Note: the PDK is modified. The flow below ran on ASAP7 with modified .lib files, in which the cells' delays, pin capacitances and power were randomly rescaled. The results are therefore not those of the original ASAP7. The other PDK files (.lef, .gds, wire RC) are unchanged.

==> config.mk <==
export PLATFORM = asap7
export DESIGN_NAME = scan_chain_ctrl
export DESIGN_NICKNAME = d
export VERILOG_FILES = /design/src/rtl/scan_chain_ctrl.sv
export SDC_FILE = /design/constraint.sdc
export NUM_CORES = 1
export LEC_CHECK = 0
export ABC_AREA = 0
export BUFFER_PORTS_ARGS = -buffer_cell BUFx4_ASAP7_75t_R
export CORE_UTILIZATION = 41
export CORNER = TC
export CTS_BUF_LIST = BUFx4_ASAP7_75t_R BUFx8_ASAP7_75t_R
export DETAILED_ROUTE_END_ITERATION = 10
export MAX_ROUTING_LAYER = M5
export SKIP_LAST_GASP = 1
export SYNTH_ARGS = -nofsm -noshare
export SYNTH_HDL_FRONTEND = slang
export SYNTH_SLANG_ARGS = --single-unit
export TC_NLDM_LIB_FILES = /design/modified/asap7sc7p5t_AO_RVT_TT_nldm_211120.lib /design/modified/asap7sc7p5t_INVBUF_RVT_TT_nldm_220122.lib /design/modified/asap7sc7p5t_OA_RVT_TT_nldm_211120.lib /design/modified/asap7sc7p5t_SIMPLE_RVT_TT_nldm_211120.lib /design/modified/asap7sc7p5t_SEQ_RVT_TT_nldm_220123.lib
==> constraint.sdc <==
# times in ps, capacitances in fF
create_clock -name CLK -period 1179 [get_ports CLK]
set_clock_uncertainty 15 [all_clocks]
set_input_delay 117.9 -clock CLK [delete_from_list [all_inputs] [get_ports CLK]]
set_output_delay 117.9 -clock CLK [all_outputs]
set_load 10 [all_outputs]
==> src/rtl/scan_chain_ctrl.sv <==
// scan_chain_ctrl: sequences one scan test on an external chain.
// Optional preset, serial shift-in of a stimulus pattern, optional capture
// cycle, serial shift-out into a response register, then compare with the
// expected response. Every output comes straight from a register.
module scan_chain_ctrl #(
    parameter int CHAIN_LEN  = 16,
    parameter int PRESET_CYC = 2
) (
    input  logic                 CLK,
    input  logic                 RESET,
    input  logic                 START,
    input  logic                 ABORT,
    input  logic                 PRESET_EN,
    input  logic                 CAPTURE_EN,
    input  logic [CHAIN_LEN-1:0] PAT_IN,
    input  logic [CHAIN_LEN-1:0] EXP_IN,
    input  logic                 SO,
    output logic                 SCE,
    output logic                 SCD,
    output logic                 SETB,
    output logic                 CHAIN_CLK_EN,
    output logic                 BUSY,
    output logic                 DONE,
    output logic                 PASS,
    output logic [CHAIN_LEN-1:0] RESP_OUT
);

    // The counter is sized for the shift length; it only grows if the
    // preset length alone would not fit, so it never wraps.
    localparam int CNT_W_LEN = $clog2(CHAIN_LEN + 1);
    localparam int CNT_W_PRE = $clog2(PRESET_CYC + 1);
    localparam int CNT_W     = (CNT_W_LEN > CNT_W_PRE) ? CNT_W_LEN : CNT_W_PRE;

    // Down-counter reload values: a phase lasts (load + 1) cycles.
    localparam logic [CNT_W-1:0] LEN_LOAD = CNT_W'(CHAIN_LEN - 1);
    localparam logic [CNT_W-1:0] PRE_LOAD = CNT_W'(PRESET_CYC - 1);

    typedef enum logic [2:0] {
        ST_IDLE      = 3'd0,
        ST_PRESET    = 3'd1,
        ST_SHIFT_IN  = 3'd2,
        ST_CAPTURE   = 3'd3,
        ST_SHIFT_OUT = 3'd4,
        ST_FINISH    = 3'd5
    } state_t;

    state_t                 state_r;
    logic [CNT_W-1:0]       cnt_r;
    logic [CHAIN_LEN-1:0]   pat_r;     // remaining stimulus bits, LSB next
    logic [CHAIN_LEN-1:0]   exp_r;
    logic                   cap_en_r;
    logic                   sce_r;
    logic                   scd_r;
    logic                   setb_r;
    logic                   clk_en_r;
    logic                   busy_r;
    logic                   done_r;
    logic                   pass_r;
    logic [CHAIN_LEN-1:0]   resp_r;

    // Sequencer: state, phase counter, chain controls and result registers.
    always_ff @(posedge CLK) begin
        if (RESET) begin
            state_r  <= ST_IDLE;
            cnt_r    <= '0;
            pat_r    <= '0;
            exp_r    <= '0;
            cap_en_r <= 1'b0;
            sce_r    <= 1'b0;
            scd_r    <= 1'b0;
            setb_r   <= 1'b1;
            clk_en_r <= 1'b0;
            busy_r   <= 1'b0;
            done_r   <= 1'b0;
            pass_r   <= 1'b0;
            resp_r   <= '0;
        end else if ((state_r != ST_IDLE) && ABORT) begin
            // Abort drops the sequence silently; the response register is
            // left as-is, but PASS is forced low so no stale verdict remains.
            state_r  <= ST_IDLE;
            cnt_r    <= '0;
            sce_r    <= 1'b0;
            scd_r    <= 1'b0;
            setb_r   <= 1'b1;
            clk_en_r <= 1'b0;
            busy_r   <= 1'b0;
            done_r   <= 1'b0;
            pass_r   <= 1'b0;
        end else begin
            case (state_r)
                ST_IDLE: begin
                    done_r <= 1'b0;
                    // ABORT in the same cycle suppresses the start.
                    if (START && !ABORT) begin
                        exp_r    <= EXP_IN;
                        cap_en_r <= CAPTURE_EN;
                        pass_r   <= 1'b0;
                        resp_r   <= '0;
                        busy_r   <= 1'b1;
                        if (PRESET_EN) begin
                            state_r  <= ST_PRESET;
                            cnt_r    <= PRE_LOAD;
                            pat_r    <= PAT_IN;
                            setb_r   <= 1'b0;
                            sce_r    <= 1'b0;
                            scd_r    <= 1'b0;
                            clk_en_r <= 1'b0;
                        end else begin
                            state_r  <= ST_SHIFT_IN;
                            cnt_r    <= LEN_LOAD;
                            pat_r    <= PAT_IN >> 1;
                            scd_r    <= PAT_IN[0];
                            setb_r   <= 1'b1;
                            sce_r    <= 1'b1;
                            clk_en_r <= 1'b1;
                        end
                    end else begin
                        state_r <= ST_IDLE;
                    end
                end

                ST_PRESET: begin
                    if (cnt_r == '0) begin
                        state_r  <= ST_SHIFT_IN;
                        cnt_r    <= LEN_LOAD;
                        setb_r   <= 1'b1;
                        sce_r    <= 1'b1;
                        clk_en_r <= 1'b1;
                        scd_r    <= pat_r[0];
                        pat_r    <= pat_r >> 1;
                    end else begin
                        cnt_r <= cnt_r - 1'b1;
                    end
                end

                ST_SHIFT_IN: begin
                    if (cnt_r == '0) begin
                        scd_r    <= 1'b0;
                        clk_en_r <= 1'b1;
                        if (cap_en_r) begin
                            state_r <= ST_CAPTURE;
                            cnt_r   <= '0;
                            sce_r   <= 1'b0;
                        end else begin
                            state_r <= ST_SHIFT_OUT;
                            cnt_r   <= LEN_LOAD;
                            sce_r   <= 1'b1;
                        end
                    end else begin
                        cnt_r <= cnt_r - 1'b1;
                        scd_r <= pat_r[0];
                        pat_r <= pat_r >> 1;
                    end
                end

                ST_CAPTURE: begin
                    state_r  <= ST_SHIFT_OUT;
                    cnt_r    <= LEN_LOAD;
                    sce_r    <= 1'b1;
                    scd_r    <= 1'b0;
                    clk_en_r <= 1'b1;
                end

                ST_SHIFT_OUT: begin
                    // First bit out travels down to bit 0 after CHAIN_LEN shifts.
                    resp_r <= {SO, resp_r[CHAIN_LEN-1:1]};
                    if (cnt_r == '0) begin
                        state_r  <= ST_FINISH;
                        cnt_r    <= '0;
                        sce_r    <= 1'b0;
                        clk_en_r <= 1'b0;
                    end else begin
                        cnt_r <= cnt_r - 1'b1;
                    end
                end

                ST_FINISH: begin
                    state_r <= ST_IDLE;
                    cnt_r   <= '0;
                    done_r  <= 1'b1;
                    busy_r  <= 1'b0;
                    pass_r  <= (resp_r == exp_r);
                end

                default: begin
                    state_r  <= ST_IDLE;
                    cnt_r    <= '0;
                    sce_r    <= 1'b0;
                    scd_r    <= 1'b0;
                    setb_r   <= 1'b1;
                    clk_en_r <= 1'b0;
                    busy_r   <= 1'b0;
                    done_r   <= 1'b0;
                    pass_r   <= 1'b0;
                end
            endcase
        end
    end

    assign SCE          = sce_r;
    assign SCD          = scd_r;
    assign SETB         = setb_r;
    assign CHAIN_CLK_EN = clk_en_r;
    assign BUSY         = busy_r;
    assign DONE         = done_r;
    assign PASS         = pass_r;
    assign RESP_OUT     = resp_r;

endmodule

==> asap7_excerpts/config.mk <==
# Some lines of asap7/config.mk
# A value set with ?= is a default, which the design's own settings replace.
export DONT_USE_CELLS          = *x1p*_ASAP7* *xp*_ASAP7*
export DONT_USE_CELLS          += SDF* ICG*
export PLACE_DENSITY ?= 0.60
export MIN_ROUTING_LAYER       ?= M2
export MIN_CLK_ROUTING_LAYER   ?= M4
export MAX_ROUTING_LAYER       ?= M7
==> asap7_excerpts/tech.lef <==
# Some lines of asap7/lef/asap7_tech_1x_201209.lef
LAYER M1
  TYPE ROUTING ;
  DIRECTION VERTICAL ;
  PITCH 0.036 ;
  WIDTH 0.018 ;
END M1
LAYER M2
  TYPE ROUTING ;
  DIRECTION HORIZONTAL ;
  WIDTH 0.018 ;
  PITCH 0.045 0.036 ;
END M2
LAYER M3
  TYPE ROUTING ;
  DIRECTION VERTICAL ;
  PITCH 0.036 ;
  WIDTH 0.018 ;
END M3
LAYER M4
  TYPE ROUTING ;
  DIRECTION HORIZONTAL ;
  PITCH 0.048 ;
  WIDTH 0.024 ;
END M4
LAYER M5
  TYPE ROUTING ;
  DIRECTION VERTICAL ;
  PITCH 0.048 ;
  WIDTH 0.024 ;
END M5
LAYER M6
  TYPE ROUTING ;
  DIRECTION HORIZONTAL ;
  PITCH 0.064 ;
  WIDTH 0.032 ;
END M6
LAYER M7
  TYPE ROUTING ;
  DIRECTION VERTICAL ;
  PITCH 0.064 ;
  WIDTH 0.032 ;
  TYPE ROUTING ;
  DIRECTION VERTICAL ;
END M7
# Some lines of asap7/lef/asap7sc7p5t_28_R_1x_220121a.lef
SITE asap7sc7p5t
  CLASS CORE ;
  SIZE 0.054 BY 0.270 ;
END asap7sc7p5t
==> asap7_excerpts/setRC.tcl <==
# Some lines of asap7/setRC.tcl
# Resistance in kohm and capacitance in fF, per um of wire. Final timing uses extracted values instead.
set_layer_rc -layer M2 -resistance 4.62311E-02 -capacitance 1.84542E-01
set_layer_rc -layer M3 -resistance 3.63251E-02 -capacitance 1.53955E-01
set_layer_rc -layer M4 -resistance 2.03083E-02 -capacitance 1.89434E-01
set_layer_rc -layer M5 -resistance 1.93005E-02 -capacitance 1.71593E-01
set_layer_rc -layer M6 -resistance 1.18619E-02 -capacitance 1.76146E-01
set_layer_rc -layer M7 -resistance 1.25311E-02 -capacitance 1.47030E-01
set_wire_rc -signal -resistance 3.23151E-02 -capacitance 1.73323E-01
set_wire_rc -clock -resistance 5.13971E-02 -capacitance 1.44549E-01
==> asap7_excerpts/modified/cells.lib <==
/* Modified .lib (not the original ASAP7 values) */
/* Excerpt of the modified library that the flow read. Cells: for some kinds of gate, the type with
   the most total area after synthesis of the first run. It also covers part of the worst setup path
   after synthesis of the first run. Some of that path's arcs have their delay table, with only the
   index points near the path's slews and loads. Where several tables fit an arc's edges, the
   slowest sets its delay; tables that set no delay on this path are left out. Further tables are
   examples, with their first few index points only. All files have the units and conditions of the
   first. Other cells, attributes and tables are omitted. */
/* /design/modified/asap7sc7p5t_AO_RVT_TT_nldm_211120.lib (modified) */
library (asap7sc7p5t_AO_RVT_TT_nldm_211120) {
  delay_model : table_lookup;
  capacitive_load_unit (1,ff);
  leakage_power_unit : "1pW";
  time_unit : "1ps";
  voltage_unit : "1V";
  nom_voltage : 0.7;
  lu_table_template (delay_template_7x7_x1) {
    variable_1 : input_net_transition;
    variable_2 : total_output_net_capacitance;
  }
  cell (AO221x1_ASAP7_75t_R) {
    area : 0.1458;
    leakage_power () {
      value : 147.409;
    }
    pin (Y) {
      direction : output;
      function : "(A1 * A2) + (B1 * B2) + (C)";
      max_capacitance : 46.08;
      timing () {
        related_pin : "A1";
        timing_sense : positive_unate;
        timing_type : combinational;
        cell_rise (delay_template_7x7_x1) {
          index_1 ("5, 10, 20");
          index_2 ("0.72, 1.44");
          values ( \
            "26.8439, 30.8333", \
            "28.3544, 32.3403", \
            "31.7751, 35.7703" \
          );
        }
      }
    }
    pin (A1) {
      direction : input;
      capacitance : 0.467191;
    }
    pin (A2) {
      direction : input;
      capacitance : 0.43323;
    }
    pin (B1) {
      direction : input;
      capacitance : 0.512658;
    }
    pin (B2) {
      direction : input;
      capacitance : 0.480104;
    }
    pin (C) {
      direction : input;
      capacitance : 0.476841;
    }
  }
}
/* /design/modified/asap7sc7p5t_INVBUF_RVT_TT_nldm_220122.lib (modified) */
library (asap7sc7p5t_INVBUF_RVT_TT_nldm_211120) {
  lu_table_template (delay_template_7x7_x1) {
    variable_1 : input_net_transition;
    variable_2 : total_output_net_capacitance;
  }
  cell (BUFx2_ASAP7_75t_R) {
    area : 0.0729;
    leakage_power () {
      value : 91.4054;
    }
    pin (Y) {
      direction : output;
      function : "A";
      max_capacitance : 92.16;
      timing () {
        related_pin : "A";
        timing_sense : positive_unate;
        timing_type : combinational;
        cell_rise (delay_template_7x7_x1) {
          index_1 ("5, 10, 20");
          index_2 ("1.44, 2.88, 5.76");
          values ( \
            "22.6236, 27.053, 35.0348", \
            "24.9984, 29.3348, 37.4628", \
            "29.3142, 33.6798, 41.6263" \
          );
        }
      }
    }
    pin (A) {
      direction : input;
      capacitance : 0.491537;
    }
  }
  cell (INVx1_ASAP7_75t_R) {
    area : 0.04374;
    leakage_power () {
      value : 38.3691;
    }
    pin (Y) {
      direction : output;
      function : "!A";
      max_capacitance : 46.08;
      timing () {
        related_pin : "A";
        timing_sense : negative_unate;
        timing_type : combinational;
        cell_rise (delay_template_7x7_x1) {
          index_1 ("5, 10");
          index_2 ("0.72, 1.44");
          values ( \
            "6.83808, 9.74284", \
            "8.61237, 11.4997" \
          );
        }
      }
    }
    pin (A) {
      direction : input;
      capacitance : 0.756312;
    }
  }
}
/* /design/modified/asap7sc7p5t_OA_RVT_TT_nldm_211120.lib (modified) */
library (asap7sc7p5t_OA_RVT_TT_nldm_211120) {
  lu_table_template (delay_template_7x7_x1) {
    variable_1 : input_net_transition;
    variable_2 : total_output_net_capacitance;
  }
  power_lut_template (power_template_7x7_x1) {
    variable_1 : input_transition_time;
    variable_2 : total_output_net_capacitance;
  }
  cell (OA211x2_ASAP7_75t_R) {
    area : 0.11664;
    leakage_power () {
      value : 169.537;
    }
    pin (Y) {
      direction : output;
      function : "(A1 * B * C) + (A2 * B * C)";
      max_capacitance : 92.16;
      timing () {
        related_pin : "C";
        timing_sense : positive_unate;
        timing_type : combinational;
        when : "(A1 * A2 * B)";
        cell_fall (delay_template_7x7_x1) {
          index_1 ("10, 20, 40");
          index_2 ("1.44, 2.88");
          values ( \
            "52.9476, 58.5352", \
            "57.6825, 63.264", \
            "68.1904, 73.7637" \
          );
        }
      }
      internal_power () {
        related_pin : "C";
        when : "(!A1 * A2 * B)";
        rise_power (power_template_7x7_x1) {
          index_1 ("5, 10, 20");
          index_2 ("1.44, 2.88, 5.76");
          values ( \
            "0.22259, 0.229902, 0.239243", \
            "0.220259, 0.227735, 0.237718", \
            "0.218598, 0.225501, 0.234884" \
          );
        }
      }
    }
    pin (A1) {
      direction : input;
      capacitance : 0.619877;
    }
    pin (A2) {
      direction : input;
      capacitance : 0.656473;
    }
    pin (B) {
      direction : input;
      capacitance : 0.500141;
    }
    pin (C) {
      direction : input;
      capacitance : 0.513657;
    }
  }
}
/* /design/modified/asap7sc7p5t_SIMPLE_RVT_TT_nldm_211120.lib (modified) */
library (asap7sc7p5t_SIMPLE_RVT_TT_nldm_211120) {
  lu_table_template (delay_template_7x7_x1) {
    variable_1 : input_net_transition;
    variable_2 : total_output_net_capacitance;
  }
  power_lut_template (power_template_7x7_x1) {
    variable_1 : input_transition_time;
    variable_2 : total_output_net_capacitance;
  }
  cell (AND2x2_ASAP7_75t_R) {
    area : 0.08748;
    leakage_power () {
      value : 215.692;
    }
    pin (Y) {
      direction : output;
      function : "(A * B)";
      max_capacitance : 92.16;
      timing () {
        related_pin : "A";
        timing_sense : positive_unate;
        timing_type : combinational;
        cell_rise (delay_template_7x7_x1) {
          index_1 ("5, 10, 20");
          index_2 ("1.44, 2.88, 5.76");
          values ( \
            "21.3875, 25.3314, 32.1834", \
            "22.7207, 26.6527, 33.5311", \
            "25.2616, 29.1868, 36.0477" \
          );
        }
      }
    }
    pin (A) {
      direction : input;
      capacitance : 0.584824;
    }
    pin (B) {
      direction : input;
      capacitance : 0.63685;
    }
  }
  cell (MAJx2_ASAP7_75t_R) {
    area : 0.13122;
    leakage_power () {
      value : 230.07;
    }
    pin (Y) {
      direction : output;
      function : "(A * B) + (A * C) + (B * C)";
      max_capacitance : 92.16;
      timing () {
        related_pin : "A";
        timing_sense : positive_unate;
        timing_type : combinational;
        cell_rise (delay_template_7x7_x1) {
          index_1 ("5, 10, 20");
          index_2 ("1.44, 2.88, 5.76");
          values ( \
            "36.4169, 42.8789, 53.851", \
            "38.8958, 45.345, 56.3166", \
            "44.3317, 50.7556, 61.7259" \
          );
        }
      }
    }
    pin (A) {
      direction : input;
      capacitance : 0.645427;
    }
    pin (B) {
      direction : input;
      capacitance : 1.21793;
    }
    pin (C) {
      direction : input;
      capacitance : 1.03573;
    }
  }
  cell (NAND2x1_ASAP7_75t_R) {
    area : 0.08748;
    leakage_power () {
      value : 85.7614;
    }
    pin (Y) {
      direction : output;
      function : "(!A) + (!B)";
      max_capacitance : 46.08;
    }
    pin (A) {
      direction : input;
      capacitance : 1.12881;
    }
    pin (B) {
      direction : input;
      capacitance : 1.12898;
    }
  }
  cell (NAND3x2_ASAP7_75t_R) {
    area : 0.2916;
    pin (Y) {
      direction : output;
      function : "(!A) + (!B) + (!C)";
      max_capacitance : 92.16;
      timing () {
        related_pin : "C";
        timing_sense : negative_unate;
        timing_type : combinational;
        cell_rise (delay_template_7x7_x1) {
          index_1 ("80, 160");
          index_2 ("2.88, 5.76, 11.52");
          values ( \
            "69.2383, 82.8775, 105.155", \
            "96.1914, 115.255, 145.295" \
          );
        }
      }
    }
    pin (A) {
      direction : input;
      capacitance : 3.01398;
    }
    pin (B) {
      direction : input;
      capacitance : 2.94618;
    }
    pin (C) {
      direction : input;
      capacitance : 2.71852;
    }
  }
  cell (NOR2x1_ASAP7_75t_R) {
    area : 0.08748;
    leakage_power () {
      value : 92.731;
    }
    pin (Y) {
      direction : output;
      function : "(!A * !B)";
      max_capacitance : 46.08;
      timing () {
        related_pin : "B";
        timing_sense : negative_unate;
        timing_type : combinational;
        cell_fall (delay_template_7x7_x1) {
          index_1 ("80, 160, 320");
          index_2 ("0.72, 1.44, 2.88, 5.76");
          values ( \
            "23.8223, 30.6334, 41.4232, 57.4691", \
            "31.8307, 41.1247, 55.8042, 77.9868", \
            "42.9115, 55.5595, 75.1487, 105.567" \
          );
        }
      }
      internal_power () {
        related_pin : "B";
        rise_power (power_template_7x7_x1) {
          index_1 ("5, 10");
          index_2 ("0.72, 1.44, 2.88");
          values ( \
            "0.440196, 0.448823, 0.455023", \
            "0.42624, 0.439515, 0.443197" \
          );
        }
      }
    }
    pin (A) {
      direction : input;
      capacitance : 1.14155;
    }
    pin (B) {
      direction : input;
      capacitance : 1.15959;
    }
  }
  cell (OR3x1_ASAP7_75t_R) {
    area : 0.08748;
    pin (Y) {
      direction : output;
      function : "(A) + (B) + (C)";
      max_capacitance : 46.08;
      timing () {
        related_pin : "B";
        timing_sense : positive_unate;
        timing_type : combinational;
        cell_fall (delay_template_7x7_x1) {
          index_1 ("40, 80");
          index_2 ("1.44, 2.88, 5.76");
          values ( \
            "66.822, 77.0531, 94.714", \
            "78.6723, 89.263, 107.447" \
          );
        }
      }
      timing () {
        related_pin : "C";
        timing_sense : positive_unate;
        timing_type : combinational;
        cell_fall (delay_template_7x7_x1) {
          index_1 ("40, 80");
          index_2 ("1.44, 2.88");
          values ( \
            "65.7967, 75.9996", \
            "75.09, 85.6472" \
          );
        }
      }
    }
    pin (A) {
      direction : input;
      capacitance : 0.67432;
    }
    pin (B) {
      direction : input;
      capacitance : 0.630491;
    }
    pin (C) {
      direction : input;
      capacitance : 0.630817;
    }
  }
  cell (OR4x1_ASAP7_75t_R) {
    area : 0.10206;
    leakage_power () {
      value : 73.7263;
    }
    pin (Y) {
      direction : output;
      function : "(A) + (B) + (C) + (D)";
      max_capacitance : 46.08;
    }
    pin (A) {
      direction : input;
      capacitance : 0.679639;
    }
    pin (B) {
      direction : input;
      capacitance : 0.629115;
    }
    pin (C) {
      direction : input;
      capacitance : 0.624466;
    }
    pin (D) {
      direction : input;
      capacitance : 0.646644;
    }
  }
  cell (XOR2x2_ASAP7_75t_R) {
    area : 0.16038;
    leakage_power () {
      value : 320.655;
    }
    pin (Y) {
      direction : output;
      function : "(A * !B) + (!A * B)";
      max_capacitance : 92.16;
      timing () {
        related_pin : "A";
        timing_sense : positive_unate;
        timing_type : combinational;
        when : "!B";
        cell_rise (delay_template_7x7_x1) {
          index_1 ("5, 10");
          index_2 ("1.44, 2.88");
          values ( \
            "34.044, 39.8178", \
            "35.8269, 41.5966" \
          );
        }
      }
    }
    pin (A) {
      direction : input;
      capacitance : 1.11421;
    }
    pin (B) {
      direction : input;
      capacitance : 1.17616;
    }
  }
}
/* /design/modified/asap7sc7p5t_SEQ_RVT_TT_nldm_220123.lib (modified) */
library (asap7sc7p5t_SEQ_RVT_TT_nldm_220123) {
  lu_table_template (delay_template_7x7) {
    variable_1 : input_net_transition;
    variable_2 : total_output_net_capacitance;
  }
  power_lut_template (passive_power_template_7x1) {
    variable_1 : input_transition_time;
  }
  cell (DFFHQNx1_ASAP7_75t_R) {
    area : 0.2916;
    leakage_power () {
      value : 340.011;
    }
    pin (QN) {
      direction : output;
      function : "IQN";
      max_capacitance : 46.08;
      timing () {
        related_pin : "CLK";
        timing_sense : non_unate;
        timing_type : rising_edge;
        cell_fall (delay_template_7x7) {
          index_1 ("5, 10");
          index_2 ("1.44, 2.88, 5.76, 11.52");
          values ( \
            "95.1827, 110.816, 134.178, 172.965", \
            "98.449, 114.084, 137.446, 176.224" \
          );
        }
      }
    }
    pin (CLK) {
      direction : input;
      capacitance : 0.607662;
      internal_power () {
        when : "(!D * !QN)";
        fall_power (passive_power_template_7x1) {
          index_1 ("5, 10");
          values ( \
            "0.803372, 0.798567" \
          );
        }
      }
    }
    pin (D) {
      direction : input;
      capacitance : 0.715292;
    }
    ff (IQN,IQNN) {
      clocked_on : "CLK";
      next_state : "!D";
    }
  }
}
# results with the modified .lib
Cells and area after synthesis of the first run, for the excerpt's cell types
Cells by type: DFFHQNx1 (number 64, total area 18.662 µm²); OA211x2 (number 41, total area 4.782 µm²); NOR2x1 (number 38, total area 3.324 µm²); AO221x1 (number 16, total area 2.333 µm²); XOR2x2 (number 14, total area 2.245 µm²); INVx1 (number 49, total area 2.143 µm²); AND2x2 (number 22, total area 1.925 µm²); NAND2x1 (number 22, total area 1.925 µm²); BUFx2 (number 23, total area 1.677 µm²); OR4x1 (number 14, total area 1.429 µm²); OR3x1 (number 10, total area 0.875 µm²); NAND3x2 (number 1, total area 0.292 µm²); MAJx2 (number 1, total area 0.131 µm²); types not in the excerpt (17) (number 105, total area 11.241 µm²); total (number 420, total area 52.984 µm²).

Cell delays on the worst setup path before layout of the first run
Ideal clock, no wire load.

Kind: register -> register. Clock arrival at the launching flip-flop: 0.0 ps.

Arcs: DFFHQNx1 (arc CLK->QN, transitions rise->fall, slew at the input 0.0 ps, fanout 3, load capacitance 4.45 fF, cell delay 120.3 ps); NAND3x2 (arc C->Y, transitions fall->rise, slew at the input 84.3 ps, fanout 10, load capacitance 7.56 fF, cell delay 91.7 ps); NOR2x1 (arc B->Y, transitions rise->fall, slew at the input 101.2 ps, fanout 3, load capacitance 2.53 fF, cell delay 42.3 ps); OR3x1 (arc B->Y, transitions fall->fall, slew at the input 46.3 ps, fanout 4, load capacitance 2.44 fF, cell delay 75.8 ps); OR3x1 (arc C->Y, transitions fall->fall, slew at the input 41.0 ps, fanout 3, load capacitance 1.51 fF, cell delay 66.5 ps); OA211x2 (arc C->Y, transitions fall->fall, slew at the input 30.2 ps, fanout 1, load capacitance 0.71 fF, cell delay 60.2 ps).

Arrival time: 456.9 ps. Data required time: 1148.6 ps. Path slack: 691.7 ps.

# results with the modified .lib
==> flow_summary.json, run 1 <==
{
  "setup_ws_ps": 537,
  "final_layout_size_suffix_gt1_frac": 0.445,
  "diodes": 0,
  "avgViaCountPerCell": 6.68,
  "pwr-share-clk": 0.134,
  "final.min_clock_period_ps": 642,
  "critPathCaptureType": "flop",
  "die_y_um": 13.4,
  "reg2regPathDepth": 5,
  "first_global_vias": 3550,
  "tightest_slew_ps": 251,
  "yosysTopAreaCell": "DFFHQNx1",
  "clock.fmax_ghz": 1.56,
  "synth_area_leaders": "DFFHQNx1, OA211x2, OA21x2, NOR2x1, AO221x1",
  "ioPinCount": 62,
  "tns_ps": 0,
  "synth_top_area_share": 0.352,
  "placed_cell_area_um2": 59.4,
  "setup_viol": 0,
  "clock_latency_ps": 86,
  "timing.critical_path.to": "RESP_OUT[15]",
  "fin_crit_sh": 0.545,
  "cpPeakStageDelay_ps": 173,
  "drt_iter0_markers": 143,
  "ys.warnings.count": 1,
  "drc": 0,
  "swShare": 0.333,
  "seq_power_share": 0.377,
  "cts_buffer_depth": 2,
  "power_density_nw_per_um2": 5860,
  "dr.pass1.iters": 4,
  "overflow": 0,
  "h-tree-depth": 3,
  "std_cell_rows": 41,
  "final_area_um2": 60.9,
  "slew_violations": 0,
  "hpwl_um": 724,
  "ys_seq_elements": 64,
  "r2r-start": "state_r[2]",
  "hold_viol": 0,
  "post-cts-setup-buffers": 0,
  "routedLengthm2_um": 465,
  "fin_nets": 504,
  "routed-wl-m4_um": 58,
  "port_buffers": 61,
  "wl_m3_um": 479,
  "coreArea_um2": 126,
  "post-place-ws_ps": 543,
  "final_core_util": 0.485,
  "area_growth_pct": 14.9,
  "syn_avg_cell_area_um2": 0.126,
  "synth_nets": 459,
  "cts_sinks": 64,
  "fillCellCount": 690,
  "cts.repair.resized": 0,
  "gp_congestion": 0.591,
  "syn_area_um2": 53.0,
  "maxSlewHeadroom": 0.215,
  "reg2reg_setup_slack_ps": 537,
  "grt_util_all_layers": 0.0977,
  "status": "complete, no violations",
  "die_area_um2": 179,
  "antenna_left": 0,
  "finalPower_uw": 356,
  "cp_cell_sequence": "BUFx3 -> OR3x1 -> NAND2x2 -> AND3x1 -> OA21x2",
  "grt_max_degree": 44,
  "numCtsBuffers": 9,
  "die_x_um": 13.4,
  "path_class": "reg -> reg",
  "clk_pin_slew_ps": 31,
  "ir_worst_vdd_uv": 1510,
  "cap_violations": 0,
  "seq_area_frac_synth": 0.352,
  "grt_pass1_wl_um": 1700,
  "rsz0062_at_grt": "false",
  "hp-class": "in -> reg",
  "postCtsHoldBufs": 0,
  "cts-root-buf": "BUFx4",
  "routedWlPerCell_um": 1.87,
  "yosysUniqueCellTypes": 30,
  "p_int_uw": 238,
  "vias": 3687,
  "path_max_fanout": 43,
  "start_kind": "flop",
  "initial_core_util": 0.422,
  "slowest_stage": "OR3x1",
  "arrival_ps": 692,
  "syn_inst": 420,
  "power_switching_uw": 119,
  "p_leak_uw": 0.0632,
  "r2r-end": "RESP_OUT[15]",
  "cp_data_required_time_ps": 1229,
  "cts_tree": "built",
  "wl_um": 1030,
  "startpoint": "state_r[2]",
  "combPwrFrac": 0.489
}
-- area by class of cell --
class	instances	area, um^2	share of cell area
timing repair buffer	66	6.66	0.109
clock buffer	13	1.33	0.0218
sequential	64	18.7	0.307
clock inverter	3	0.175	0.00287
inverter	49	2.14	0.0352
multi-input combinational	275	29.5	0.484
tap	82	2.39	0.0393
-- layout by cell type (no fill, tap or decap), types with 2 or more instances in the layout --
master	count
AND3x1	12
NAND2x2	3
AOI211x1	2
BUFx3	5
DFFHQNx1	63
OR4x1	14
OR5x1	2
OAI21x1	3
AND4x1	5
INVx1	49
OA21x2	37
BUFx4	74
AOI21x1	8
AO221x1	16
OR3x1	10
OR2x2	2
NAND2x1	22
XOR2x2	14
OA211x2	41
AND2x2	22
INVx2	3
AO21x1	14
NOR2x1	38
XNOR2x2	5
-- registers in the layout, indices dropped and copies added, names as in the netlist, 3 cells and up --
signal,flops
RESP_OUT,16
cnt_r,5
exp_r,16
pat_r,16
state_r,3
-- cell families (layout without fill, tap and decap cells) --
logic type	count (synthesis)	in the layout	synth area share
adders and majority gates	1	1	0.00248
buffers and inverters	81	131	0.0914
AOI/OAI and AO/OA	123	123	0.264
xor gates and xnor gates	19	19	0.0575
and+or+nand+nor	132	132	0.232
DFF	64	64	0.352
-- synthesized netlist by cell type, drive strengths merged --
cell type and instances:
MAJ 1, AND2 22, AOI211 2, OAI21 3
NAND2 25, AO221 16, AND4 5, XNOR2 5
XOR2 14, AND3 12, OA211 41, INV 49
OR4 14, OR3 10, OR2 2, OA21 37
NAND3 1, AO21 14, NOR2 38, AOI21 8
OR5 2, BUF 32, AND5 1, AOI22 1
DFFHQN 64, AO32 1
-- power by group through the flow --
stage	logic, uW	clock network [uW]	registers [uW]
final	174	47.9	134
after CTS	175	48.9	134
after floorplan	163	0	138
after global routing	181	51.2	135
after global placement	174	0	139
after detailed placement	174	0	139
-- routing by layer --
metal,share of wire,up-vias,GRT usage
M2,0.45,1954,0.177
M6,0,0,-
M3,0.46,155,0.136
M7,0,-,-
M1,-,1543,-
M4,0.056,35,0.0343
M5,0.030,0,0.0206
-- worst min-delay path by stage --
stage	from	to	slack [ps]	depth (start not counted)
2_1_floorplan	cnt_r[4]	cnt_r[4]	75	1
3_3_place_gp	cnt_r[4]	cnt_r[4]	79	1
3_5_place_dp	cnt_r[4]	cnt_r[4]	79	1
4_1_cts	RESET	RESP_OUT[1]	45	2
5_1_grt	RESET	RESP_OUT[14]	42	2
6_report	RESET	RESP_OUT[1]	49	2
-- through the flow --
| stage | hold WS (ps) | std cells |
|---|---|---|
| 6_report | 48.5 | 552 |
| 2_1_floorplan | 74.8 | 420 |
| 4_1_cts | 45.5 | 552 |
| 3_3_place_gp | 78.9 | 536 |
| 5_1_grt | 42.3 | 552 |
| 3_5_place_dp | 78.8 | 536 |
-- worst max-delay path, delay by kind of cell (launching register included) --
kind / cells / cell delay, ps
and+or+nand+nor: 3 / 337
AOI/OAI and AO/OA: 1 / 31
DFF: 1 / 139
buffers and inverters: 1 / 89
No activity file was read; power rests on OpenSTA's default activity.
==> run 2, diff against run 1 <==
- clock period: 1179 -> 656 ps (I/O delays scaled with it)
# results with the modified .lib
==> flow_summary.json, run 2 (same netlist as run 1, synthesis figures left out) <==
{
  "status": "complete, no violations",
  "tns_ps": 0,
  "wl_um": 1050,
  "cap_violations": 0,
  "std_cell_rows": 41,
  "die_x_um": 13.4,
  "grt_max_degree": 44,
  "dr.pass1.iters": 5,
  "setup_viol": 0,
  "die_y_um": 13.4,
  "clock.fmax_ghz": 1.61,
  "routedWlPerCell_um": 1.84,
  "port_buffers": 61,
  "vias": 3821,
  "numCtsBuffers": 9,
  "clk_pin_slew_ps": 33,
  "drt_iter0_markers": 102,
  "min_from": "PAT_IN[15]",
  "drc": 0,
  "grt_pass1_wl_um": 1680,
  "combPwrFrac": 0.492,
  "power_switching_uw": 218,
  "power_density_nw_per_um2": 10300,
  "p_leak_uw": 0.0643,
  "first_global_vias": 3651,
  "coreArea_um2": 126,
  "swShare": 0.340,
  "seq_power_share": 0.376,
  "ioPinCount": 62,
  "final_layout_size_suffix_gt1_frac": 0.467,
  "initial_core_util": 0.422,
  "gp_congestion": 0.569,
  "start_kind": "flop",
  "cts_buffer_depth": 2,
  "cp_data_required_time_ps": 723,
  "hpwl_um": 745,
  "fin_nets": 525,
  "ir_worst_vdd_uv": 2420,
  "final.min_clock_period_ps": 620,
  "clock_latency_ps": 88,
  "cts_tree": "built",
  "grt_util_all_layers": 0.0972,
  "final_cell_mix": "BUFx4, DFFHQNx1, INVx1, OA211x2, NOR2x1",
  "path_max_fanout": 32,
  "slew_violations": 0,
  "path_class": "reg -> reg",
  "maxSlewHeadroom": 0.347,
  "final_common_cell": "BUFx4",
  "postCtsHoldBufs": 7,
  "die_area_um2": 179,
  "antenna_left": 0,
  "cts.repair.resized": 0,
  "area_growth_pct": 17.7,
  "avgViaCountPerCell": 6.68,
  "fillCellCount": 677,
  "r2r-start": "cnt_r[0]",
  "final_area_um2": 62.4,
  "diodes": 0,
  "h-tree-depth": 3,
  "rsz0062_at_grt": "false",
  "hold_viol": 0,
  "placed_cell_area_um2": 59.6,
  "critPathCaptureType": "flop",
  "p_int_uw": 424,
  "startpoint": "cnt_r[0]",
  "arrival_ps": 687,
  "cts-root-buf": "BUFx4",
  "fin_crit_sh": 0.945,
  "pwr-share-clk": 0.132,
  "hp-class": "in -> reg",
  "tightest_slew_ps": 209,
  "post-cts-setup-buffers": 0,
  "cts_sinks": 64,
  "overflow": 0
}
## run 2: cell types whose count changed in the layout (fill, tap and decap cells not counted), sizes merged
cell | before | now
BUF | 79 | 98
INV | 52 | 53
## run 2: worst max-delay path: stages, from the launching register on
cell and delay (ps):
DFFHQNx1 145, AND5x1 82, OA211x2 87, OA211x2 114
OA211x2 118, OA21x2 37
## run 2: path summary, 6_finish.rpt
path / to / slack [ps] / cells past startpoint
max: pat_r[14] / 36 / 5
min: pat_r[15] / 10 / 3
max reg2reg: pat_r[14] / 36 / 5
min reg2reg: cnt_r[4] / 80 / 1
## run 2: power groups by stage
stage | Clock, uW | Combinational, uW | Sequential [uW]
4_1_cts | 85.6 | 316 | 242
3_3_place_gp | 0 | 312 | 250
5_1_grt | 89.4 | 328 | 244
6_report | 84.5 | 316 | 242
3_5_place_dp | 0 | 314 | 250
2_1_floorplan | 0 | 292 | 248
## run 2: area by class of cell
| cell class | instances | area [um^2] | area share |
|---|---|---|---|
| well taps | 82 | 2.39 | 0.0383 |
| clock inverters | 4 | 0.292 | 0.00467 |
| flip-flops and latches | 64 | 18.7 | 0.299 |
| multi-input cells | 275 | 29.5 | 0.473 |
| inverters | 49 | 2.14 | 0.0344 |
| clock buffers | 11 | 1.12 | 0.0180 |
| repair buffers | 87 | 8.28 | 0.133 |
## run 2: stage by stage
step                cells  total power (uW)  hold WS, ps  utilization  setup WS, ps
finish                572               642         9.53        0.497          36.3
global route          572               661         4.28        0.497          25.3
CTS                   560               643        0.706        0.490          48.1
detailed placement    538               564         81.8        0.475          58.1
global placement      538               562         81.8        0.475          63.8
floorplan             420               540         74.8            -           169
## run 2: metal layers
layer,wire length (um),track usage
M4,67,0.0314
M7,0,-
M2,454,0.169
M3,498,0.141
M6,0,-
M5,33,0.0241
